`config.mk`:
```
export PLATFORM = asap7
export DESIGN_NAME = lane_symbol_packer
export DESIGN_NICKNAME = d
export VERILOG_FILES = /design/src/rtl/lane_symbol_packer.sv
export SDC_FILE = /design/constraint.sdc
export NUM_CORES = 1
export LEC_CHECK = 0
export BUFFER_PORTS_ARGS = -buffer_cell BUFx2_ASAP7_75t_R
export CAP_MARGIN = 20
export CORE_MARGIN = 1
export CORE_UTILIZATION = 40
export CORNER = BC
export CTS_CLUSTER_DIAMETER = 40
export DETAILED_ROUTE_END_ITERATION = 16
export PLACE_DENSITY_LB_ADDON = 0.2
export SLEW_MARGIN = 0
export SYNTH_ARGS = -nofsm -noshare
export SYNTH_HDL_FRONTEND = slang
export SYNTH_SLANG_ARGS = --single-unit
export TNS_END_PERCENT = 1
```
`constraint.sdc`:
```
# times in ps, capacitances in fF
create_clock -name clk -period 190 [get_ports clk]
set_clock_uncertainty 5 [all_clocks]
set_input_delay 19 -clock clk [delete_from_list [all_inputs] [get_ports clk]]
set_output_delay 19 -clock clk [all_outputs]
set_load 0.5 [all_outputs]
```
`src/rtl/lane_symbol_packer.sv`:
```
`default_nettype none
// ============================================================================
// lane_symbol_packer : packs per-lane demux symbols into words, round-robin out
// Revision: 1.0
// ============================================================================
module lane_symbol_packer #(
  parameter int SYM_W = 2,
  parameter int PACK  = 4,
  parameter int CNT_W = 3
) (
  input  logic                 clk,
  input  logic                 rst_n,
  input  logic                 in_valid,
  output logic                 in_ready,
  input  logic [1:0]           in_sel,
  input  logic [4*SYM_W-1:0]   in_lanes,
  input  logic                 flush,
  output logic                 out_valid,
  input  logic                 out_ready,
  output logic [1:0]           out_lane,
  output logic [SYM_W*PACK-1:0] out_word,
  output logic [CNT_W-1:0]     out_count,
  output logic [3:0]           pending
);

  localparam int WORD_W = SYM_W * PACK;
  localparam int NLANE  = 4;

  logic [WORD_W-1:0] acc_q [NLANE];
  logic [WORD_W-1:0] acc_d [NLANE];
  logic [CNT_W-1:0]  cnt_q [NLANE];
  logic [CNT_W-1:0]  cnt_d [NLANE];
  logic [3:0]        pending_q, pending_d;
  logic [1:0]        rr_q, rr_d;
  logic              out_valid_q, out_valid_d;
  logic [1:0]        out_lane_q, out_lane_d;
  logic [WORD_W-1:0] out_word_q, out_word_d;
  logic [CNT_W-1:0]  out_count_q, out_count_d;

  logic [SYM_W-1:0]  w_sym;
  logic              w_accept;
  logic              w_found;
  logic [1:0]        w_grant;
  logic [1:0]        w_idx;

  assign in_ready  = ~pending_q[in_sel];
  assign w_accept  = in_valid & in_ready;
  assign out_valid = out_valid_q;
  assign out_lane  = out_lane_q;
  assign out_word  = out_word_q;
  assign out_count = out_count_q;
  assign pending   = pending_q;

  always_comb begin
    w_sym = '0;
    for (int l = 0; l < NLANE; l++) begin
      if (in_sel == 2'(l)) w_sym = in_lanes[l*SYM_W +: SYM_W];
    end

    for (int l = 0; l < NLANE; l++) begin
      acc_d[l] = acc_q[l];
      cnt_d[l] = cnt_q[l];
    end
    pending_d   = pending_q;
    rr_d        = rr_q;
    out_valid_d = out_valid_q;
    out_lane_d  = out_lane_q;
    out_word_d  = out_word_q;
    out_count_d = out_count_q;

    // Store first so a coincident flush closes the lane including this symbol.
    if (w_accept) begin
      for (int k = 0; k < PACK; k++) begin
        if (cnt_q[in_sel] == CNT_W'(k)) acc_d[in_sel][k*SYM_W +: SYM_W] = w_sym;
      end
      cnt_d[in_sel] = cnt_q[in_sel] + CNT_W'(1);
      if (cnt_q[in_sel] == CNT_W'(PACK - 1)) pending_d[in_sel] = 1'b1;
    end

    if (flush) begin
      for (int l = 0; l < NLANE; l++) begin
        if (cnt_d[l] != '0 && !pending_d[l]) pending_d[l] = 1'b1;
      end
    end

    w_found = 1'b0;
    w_grant = '0;
    w_idx   = '0;
    for (int i = 0; i < NLANE; i++) begin
      w_idx = rr_q + 2'(i);
      if (!w_found && pending_q[w_idx]) begin
        w_found = 1'b1;
        w_grant = w_idx;
      end
    end

    // The drained lane was pending, so neither accept nor flush touched it above.
    if (!out_valid_q || out_ready) begin
      if (w_found) begin
        out_valid_d        = 1'b1;
        out_lane_d         = w_grant;
        out_word_d         = acc_q[w_grant];
        out_count_d        = cnt_q[w_grant];
        acc_d[w_grant]     = '0;
        cnt_d[w_grant]     = '0;
        pending_d[w_grant] = 1'b0;
        rr_d               = w_grant + 2'd1;
      end else begin
        out_valid_d = 1'b0;
      end
    end
  end

  always_ff @(posedge clk or negedge rst_n) begin
    if (!rst_n) begin
      for (int l = 0; l < NLANE; l++) begin
        acc_q[l] <= '0;
        cnt_q[l] <= '0;
      end
      pending_q   <= '0;
      rr_q        <= '0;
      out_valid_q <= 1'b0;
      out_lane_q  <= '0;
      out_word_q  <= '0;
      out_count_q <= '0;
    end else begin
      for (int l = 0; l < NLANE; l++) begin
        acc_q[l] <= acc_d[l];
        cnt_q[l] <= cnt_d[l];
      end
      pending_q   <= pending_d;
      rr_q        <= rr_d;
      out_valid_q <= out_valid_d;
      out_lane_q  <= out_lane_d;
      out_word_q  <= out_word_d;
      out_count_q <= out_count_d;
    end
  end

endmodule
`default_nettype wire

```
==> results.yml, run 1 <==
status:
  status: "finished, violations left"
  violations: "negative hold slack, negative setup slack"
floorplan:
  dieArea_um2: 186
  coreArea_um2: 131
  io_pins: 34
  rows: 42
  start_util_pct: 41.3
  die_w_um: 13.6
  die_h_um: 13.6
synthesis:
  syn-cell-area_um2: 54.1
  post_synth_num_cell_types: 32
  yosys_warnings: 1
  syn_area_per_cell_um2: 0.141
  ys_seq_area_share_pct: 44.8
  syn_inst: 383
  ys_seq_elements: 64
place:
  dpl.hpwl_um: 937
  gp_congestion: 0.550
  dp_cells: 597
  io_buffers: 33
  dp_slack_ps: -19.7
drt:
  firstDrtPassIters: 4
  ant_nets: 0
  routedWlPerCell_um: 2.00
  drtIter0Drc: 97
  totalWireLength_mm: 1.28
  drc_errors: 0
  vias: 4351
  via_per_inst: 6.78
pwr:
  power_frac_comb_pct: 62.3
  p_per_area_nw_per_um2: 47300
  switching_share_pct: 38.7
  p_seq_share_pct: 26.8
  p_leak_nw: 37.1
  pwr-share-clk_pct: 10.9
  p_sw_mw: 1.28
  peakVddDrop_mv: 13.3
  intPower_mw: 2.03
  power_mw: 3.31
grt:
  grt_use_m3_pct: 17.3
  grt_pass1_wl_mm: 2.02
  grt_overflow_total: 0
  busiest_layer: "M2"
  grt_pass1_vias: 3892
  track_usage_pct: 8.91
  grt_max_degree: 28
  m4_usage_pct: 2.60
  global_route.usage.m2_pct: 21.6
timing:
  fin_crit_sh_pct: 110
  worst_pin_slew_ps: 87.4
  finalMaxSlewViolations: 0
  tns_ps: -825
  clock.fmax_ghz: 4.78
  rsz0062_at_grt: "true"
  period_needed_ps: 209
  holdWs_ps: -0.364
  setup_slack_ps: -19.0
  relSlewSlack_pct: 72.7
  finalSetupViolations: 64
  finalHoldViolCount: 4
clocking:
  numCtsBuffers: 9
  cts_root_buf: "BUFx4"
  clkTransAtPathRegs_ps: 19
  cts_sinks: 64
  clock_path_buffers: 2
  cts_tree: "done"
  clk_latency_ps: 48
  htree_num_levels: 3
final_layout:
  fill_cells: 716
  drive_gt1_share_pct: 45.0
  diodes: 0
  syn2layout_area_growth_pct: 29.2
  layout_common_cells: "64 x DFFASRHQNx1, 64 x TIEHIx1, 56 x OA211x2, 54 x BUFx2, 53 x NAND2x1"
  fin_nets: 568
  layout.cells.non_filler: 642
min_path:
  worst_hold_path_type: "input port to asynchronous set/reset pin"
worst_setup_path:
  reg2reg_slack_ps: -19
  worstSetupPathType: "flip-flop to flip-flop"
  cp.required_ps: 220
  start_kind: "flip-flop"
  cp.arrival_ps: 239
  end_kind: "flip-flop"
  cp_max_fo: 8
flow_run:
  drv_cap: 0
-- synth_stat cells (all sizes together) --
cell type	count	area [um2]
AO22	2	0.262
OAI21	9	1.05
OAI22	4	0.583
TIEHI	1	0.0437
AND2	7	0.612
AOI22	1	0.146
AO21	11	0.962
AOI21	3	0.350
OR3	28	2.49
DFFASRHQN	64	24.3
AO32	3	0.350
AO221	1	0.146
XNOR2	1	0.160
AND3	2	0.175
OR4	5	0.510
OA222	7	1.22
OA211	56	6.53
OA21	19	1.94
OR2	8	0.875
BUF	24	2.33
NOR2	14	1.22
NAND2	54	4.72
INV	52	2.33
AOI221	1	0.204
AND4	6	0.612
-- flip-flops by register name, summed over array words and instances (netlist names) --
name / count
out_count: 3
cnt_q: 12
out_word: 8
out_lane: 2
rr_q: 2
out_valid: 1
acc_q: 32
pending: 4
-- metal layers --
layer / vias to the layer above / routed length (um)
M1: 1620 / -
M2: 2436 / 502
M3: 265 / 620
M4: 30 / 135
M5: 0 / 26
M6: 0 / 0
M7: - / 0
-- worst paths after layout --
path	start	to	depth (start not counted)
max	pending[1]	out_word[3]	7
min	rst_n	acc_q[25]	4
max reg2reg	pending[1]	out_word[3]	7
min reg2reg	out_lane[0]	out_lane[0]	2
max in group asynchronous	rst_n	out_lane[0]	4
min in group clk	in_lanes[0]	acc_q[30]	3
-- worst max-delay path: stages, from the launching register on --
cell and delay [ps]:
DFFASRHQNx1 58, AO22x2 25, AOI221x1 14, BUFx6f 22, BUFx4f 18, NAND2x1 8, OA21x2 17, OA222x2 25
-- logic make-up (layout without fill, tap and decap cells) --
| group | Yosys count | count (layout) | synth area share, % |
|---|---|---|---|
| AND/OR/NAND/NOR | 124 | 127 | 20.7 |
| AO/OA/AOI/OAI | 117 | 117 | 25.4 |
| buffers and inverters | 76 | 185 | 8.62 |
| flip-flops | 64 | 64 | 44.8 |
| other | 1 | 64 | 0.0808 |
| XOR/XNOR | 1 | 1 | 0.296 |
-- cell type report --
cell class / instances / area [um2] / share of cell area [%]
tap: 84 / 2.45 / 3.50
multi-input combinational: 245 / 25.8 / 36.9
tie: 64 / 2.80 / 4.01
inverter: 52 / 2.35 / 3.36
clock inverter: 7 / 0.860 / 1.23
sequential: 64 / 24.3 / 34.7
clock buffer: 9 / 0.919 / 1.31
timing repair buffer: 117 / 10.5 / 15.0
-- power groups by stage --
stage	Clock, mW	Sequential, mW	Combinational [mW]
6_report	0.360	0.887	2.06
3_3_place_gp	0	0.898	1.87
3_5_place_dp	0	0.900	1.88
2_1_floorplan	0	0.915	1.37
5_1_grt	0.381	0.898	2.15
4_1_cts	0.364	0.887	2.02
-- stage by stage --
| stage | area [um2] | utilization, % |
|---|---|---|
| after floorplan | 57.0 | - |
| after global placement | 65.1 | 49.7 |
| after detailed placement | 65.1 | 49.7 |
| after CTS | 69.4 | 52.9 |
| after global routing | 69.9 | 53.3 |
| final | 69.9 | 53.3 |
-- repair_timing --
item / in CTS / in global routing
hold buffers: 17 / 4
pin swaps: 45 / 21
setup buffers: 2 / 0
endpoints found under the hold margin: 41 / 4
endpoints found under the setup margin: 62 / 64
resized for setup: 21 / 5
cloned: 5 / 1
No activity file was read; power rests on OpenSTA's default activity.
==> run 2, diff against run 1 <==
==> constraint.sdc (replaced) <==
# times in ps, capacitances in fF
create_clock -name clk -period 190 [get_ports clk]
set_clock_uncertainty 5 [all_clocks]
set_input_delay 38 -clock clk [delete_from_list [all_inputs] [get_ports clk]]
set_output_delay 38 -clock clk [all_outputs]
set_load 0.5 [all_outputs]
==> results.yml, run 2 (synthesis gave the netlist of run 1 again) <==
status:
  status: "finished, violations left"
  violations: "negative setup slack"
grt:
  grt_overflow_total: 0
  track_usage_pct: 8.67
  grt_pass1_vias: 3845
  grt_pass1_wl_mm: 1.96
  grt_max_degree: 28
floorplan:
  io_pins: 34
  start_util_pct: 41.3
  die_w_um: 13.6
  rows: 42
  die_h_um: 13.6
  coreArea_um2: 131
  dieArea_um2: 186
timing:
  finalHoldViolCount: 0
  clock.fmax_ghz: 4.68
  tns_ps: -989
  fin_crit_sh_pct: 113
  holdWs_ps: 4.66
  finalMaxSlewViolations: 0
  setup_slack_ps: -23.9
  rsz0062_at_grt: "true"
  period_needed_ps: 214
  worst_pin_slew_ps: 77.8
  finalSetupViolations: 63
  relSlewSlack_pct: 75.7
worst_setup_path:
  cp.required_ps: 147
  cp-startpoint: "pending[1]"
  path_delay_family: "flip-flops"
  reg2reg_to: "out_count[1]"
  path_cells: "INVx2 -> BUFx3 -> OA211x2 -> NOR2x1 -> BUFx3"
  end_kind: "output pin"
  crit_path_frequent_cell: "BUFx3"
  cp_slowest_cell: "DFFASRHQNx1"
  worst-path-stages: 5
  cp_num_buf_inv: 3
  worstSetupPathType: "flip-flop to output pin"
  start_kind: "flip-flop"
  critPathMaxStageDelay_ps: 57
  ff2ff_path_depth: 9
  reg2reg_from: "pending[1]"
  crit_end: "in_ready"
  reg2reg_slack_ps: -24
  cp_max_fo: 6
  cp.arrival_ps: 171
drt:
  drtIter0Drc: 151
  ant_nets: 0
  drc_errors: 0
  totalWireLength_mm: 1.26
  vias: 4276
  firstDrtPassIters: 4
  via_per_inst: 6.83
  routedWlPerCell_um: 2.01
pwr:
  peakVddDrop_mv: 14.2
  p_per_area_nw_per_um2: 48800
  power_mw: 3.37
  p_leak_nw: 36.9
clocking:
  htree_num_levels: 3
  cts_tree: "done"
  clkTransAtPathRegs_ps: 16
  numCtsBuffers: 9
  clk_latency_ps: 46
  cts_sinks: 64
  cts_root_buf: "BUFx4"
  clock_path_buffers: 2
place:
  gp_congestion: 0.583
  dp_slack_ps: -38.2
  io_buffers: 33
  dpl_cell_area_um2: 65.2
  dpl.hpwl_um: 950
  dp_cells: 599
final_layout:
  drive_gt1_share_pct: 43.5
  diodes: 0
  syn2layout_area_growth_pct: 27.5
  top_register: "acc_q"
  largest_reg_flops: 32
  layout_common_cells: "64 x DFFASRHQNx1, 64 x TIEHIx1, 57 x BUFx3, 56 x OA211x2, 52 x NAND2x1"
  utilization_pct: 52.6
  layout.cells.non_filler: 626
  fin_nets: 553
  fin_area_um2: 69.0
  fill_cells: 726
flow_run:
  drv_cap: 0
min_path:
  worst_hold_path_type: "input port to flip-flop"
run 2: per-layer routing:
metal,track usage [%],vias up,wire (um)
M1,-,1583,-
M2,21.4,2393,480
M3,16.5,264,605
M4,1.75,36,137
M5,2.81,0,38
M6,0,0,0
M7,0,-,0
run 2: what timing repair did:
item / in CTS / in global routing
setup buffers: 7 / 1
hold buffers: 2 / 0
cloned: 2 / 0
gates resized for setup: 19 / 6
endpoints found under the hold margin: 19 / 0
pin swaps: 39 / 22
endpoints found under the setup margin: 65 / 66
run 2: worst reg2reg max path, delay by kind of cell (launching register included):
kind / cells / stage delay (ps)
DFF: 1 / 57
AOI/OAI and AO/OA: 4 / 66
and+or+nand+nor: 1 / 15
buffers and inverters: 4 / 58
run 2: how the worst min path moves through the flow:
| stage | to | slack (ps) | depth (start not counted) | start |
|---|---|---|---|---|
| 2_1_floorplan | acc_q[0] | 16 | 0 | rst_n |
| 3_3_place_gp | out_valid | 37 | 1 | out_valid |
| 3_5_place_dp | out_valid | 37 | 1 | out_valid |
| 4_1_cts | out_valid | 3 | 3 | out_ready |
| 5_1_grt | out_valid | 2 | 3 | out_ready |
| 6_report | out_valid | 5 | 3 | out_ready |
run 2: area by class of cell:
| class | instances | area, um2 | share of cell area (%) |
|---|---|---|---|
| tie | 64 | 2.80 | 4.06 |
| multi-input combinational | 242 | 25.6 | 37.2 |
| inverter | 52 | 2.38 | 3.45 |
| tap | 84 | 2.45 | 3.55 |
| sequential | 64 | 24.3 | 35.2 |
| clock inverter | 3 | 0.262 | 0.380 |
| clock buffer | 12 | 1.62 | 2.35 |
| timing repair buffer | 105 | 9.58 | 13.9 |
run 2: where the power goes:
part	internal [mW]	switching [mW]	leakage (nW)	total, mW
clock network	0.229	0.195	1.57	0.424
logic	1.14	0.917	28.4	2.06
registers	0.743	0.140	6.94	0.884
total	2.11	1.25	36.9	3.37
==> run 3, diff against run 2 <==
Settings changed: MAX_ROUTING_LAYER set to M5.
==> results.yml, run 3 (synthesis gave the netlist of run 1 again) <==
final_layout:
  utilization_pct: 52.5
  largest_reg_flops: 32
  multiInputGateArea_um2: 25.7
  layout.cells.non_filler: 625
  drive_gt1_share_pct: 43.4
  diodes: 0
  top_register: "acc_q"
  fill_cells: 709
  regArea_um2: 24.3
  syn2layout_area_growth_pct: 27.2
  fin_nets: 551
  layout_common_cells: "64 x DFFASRHQNx1, 64 x TIEHIx1, 57 x BUFx3, 56 x OA211x2, 52 x NAND2x1"
worst_setup_path:
  reg2reg_slack_ps: -19
  start_kind: "flip-flop"
  cp_max_fo: 6
  reg2reg_to: "acc_q[4]"
  crit_end: "in_ready"
  cp.required_ps: 147
  worst-path-stages: 5
  path_delay_family: "flip-flops"
  crit_path_frequent_cell: "BUFx3"
  cp_num_buf_inv: 3
  path_cells: "INVx2 -> BUFx3 -> OA211x2 -> NOR2x1 -> BUFx3"
  reg2reg_from: "cnt_q[3]"
  cp-startpoint: "pending[1]"
  ff2ff_path_depth: 6
  end_kind: "output pin"
  cp_slowest_cell: "DFFASRHQNx1"
  worstSetupPathType: "flip-flop to output pin"
  cp.arrival_ps: 170
  critPathMaxStageDelay_ps: 57
floorplan:
  coreArea_um2: 131
  die_w_um: 13.6
  dieArea_um2: 186
  die_h_um: 13.6
  io_pins: 34
  start_util_pct: 41.3
  rows: 42
min_path:
  worst_hold_path_type: "input port to flip-flop"
place:
  io_buffers: 33
  dpl.hpwl_um: 949
  gp_congestion: 0.654
  dp_cells: 599
  dp_slack_ps: -38.2
timing:
  finalMaxSlewViolations: 0
  rsz0062_at_grt: "true"
  setup_slack_ps: -23.3
  clock.fmax_ghz: 4.69
  fin_crit_sh_pct: 112
  finalSetupViolations: 64
  relSlewSlack_pct: 73.7
  period_needed_ps: 213
  finalHoldViolCount: 0
  worst_pin_slew_ps: 84.0
status:
  violations: "negative setup slack"
  status: "finished, violations left"
clocking:
  cts_tree: "done"
  clkTransAtPathRegs_ps: 17
  clk_latency_ps: 47
  clock_path_buffers: 2
  htree_num_levels: 3
  numCtsBuffers: 9
  cts_root_buf: "BUFx4"
  cts_sinks: 64
drt:
  top_layer_used: "M5"
  dr_wl_m3_um: 599
  drtIter0Drc: 107
  via_per_inst: 6.71
  drc_errors: 0
  routedWlPerCell_um: 2.00
  vias: 4192
  ant_nets: 0
  firstDrtPassIters: 4
  m2_length_um: 502
  totalWireLength_mm: 1.25
  m4RoutedLength_um: 119
grt:
  grt_overflow_total: 0
  grt_max_degree: 28
  track_usage_pct: 11.3
  grt_pass1_wl_mm: 1.99
  grt_pass1_vias: 3850
pwr:
  p_per_area_nw_per_um2: 48500
  p_leak_nw: 36.7
  peakVddDrop_mv: 13.6
flow_run:
  drv_cap: 0
run 3: cell types whose count changed in the layout (fill, tap and decap cells not counted), sizes merged:
cell and change:
BUF -3, INV +2
run 3: layout make-up:
type                            count  area share, %
Multi-Input combinational cell    242           37.3
Sequential cell                    64           35.3
Timing Repair Buffer              103           13.8
Tie cell                           64           4.07
Tap cell                           84           3.56
Inverter                           52           3.43
Clock buffer                       11           1.93
Clock inverter                      5          0.657
run 3: repair_timing:
item	in CTS	in global routing
endpoints found under the setup margin	65	66
resized for setup	25	3
pin swaps	35	19
hold buffers	2	0
setup buffers	5	1
gates cloned	2	0
endpoints found under the hold margin	19	0
run 3: worst reg2reg max path, stage by stage (launching register included):
cell	delay, ps
DFFASRHQNx1	49
NAND2x1	8
OA211x2	30
OR2x2	21
OR3x2	39
OR3x1	30
OA211x2	25
run 3: worst min path at each step:
stage	startpoint	end	slack, ps	depth (start not counted)
global placement	out_valid	out_valid	37	1
floorplan	rst_n	acc_q[0]	16	0
finish	out_ready	out_valid	3	3
global route	out_ready	out_valid	0.7	3
detailed placement	out_valid	out_valid	37	1
CTS	out_ready	out_valid	1	3
run 3: layer usage:
| layer | GRT usage (%) | vias to the layer above |
|---|---|---|
| M7 | - | - |
| M6 | - | 0 |
| M5 | 2.61 | 0 |
| M4 | 1.75 | 33 |
| M3 | 17.0 | 246 |
| M2 | 21.2 | 2333 |
| M1 | - | 1580 |
run 3: metrics by stage:
stage	setup TNS, ps	hold WS (ps)	instance area [um2]	power [mW]
after floorplan	-1085	16.1	57.0	2.29
after global placement	-1574	36.7	65.2	2.76
after detailed placement	-1675	37.0	65.2	2.77
after CTS	-706	1.24	68.6	3.33
after global routing	-1132	0.703	68.8	3.46
final	-780	2.89	68.8	3.34
run 3: where the power goes:
group | internal (mW) | switching, mW | total, mW
logic | 1.14 | 0.915 | 2.05
registers | 0.743 | 0.139 | 0.882
clock network | 0.189 | 0.210 | 0.400
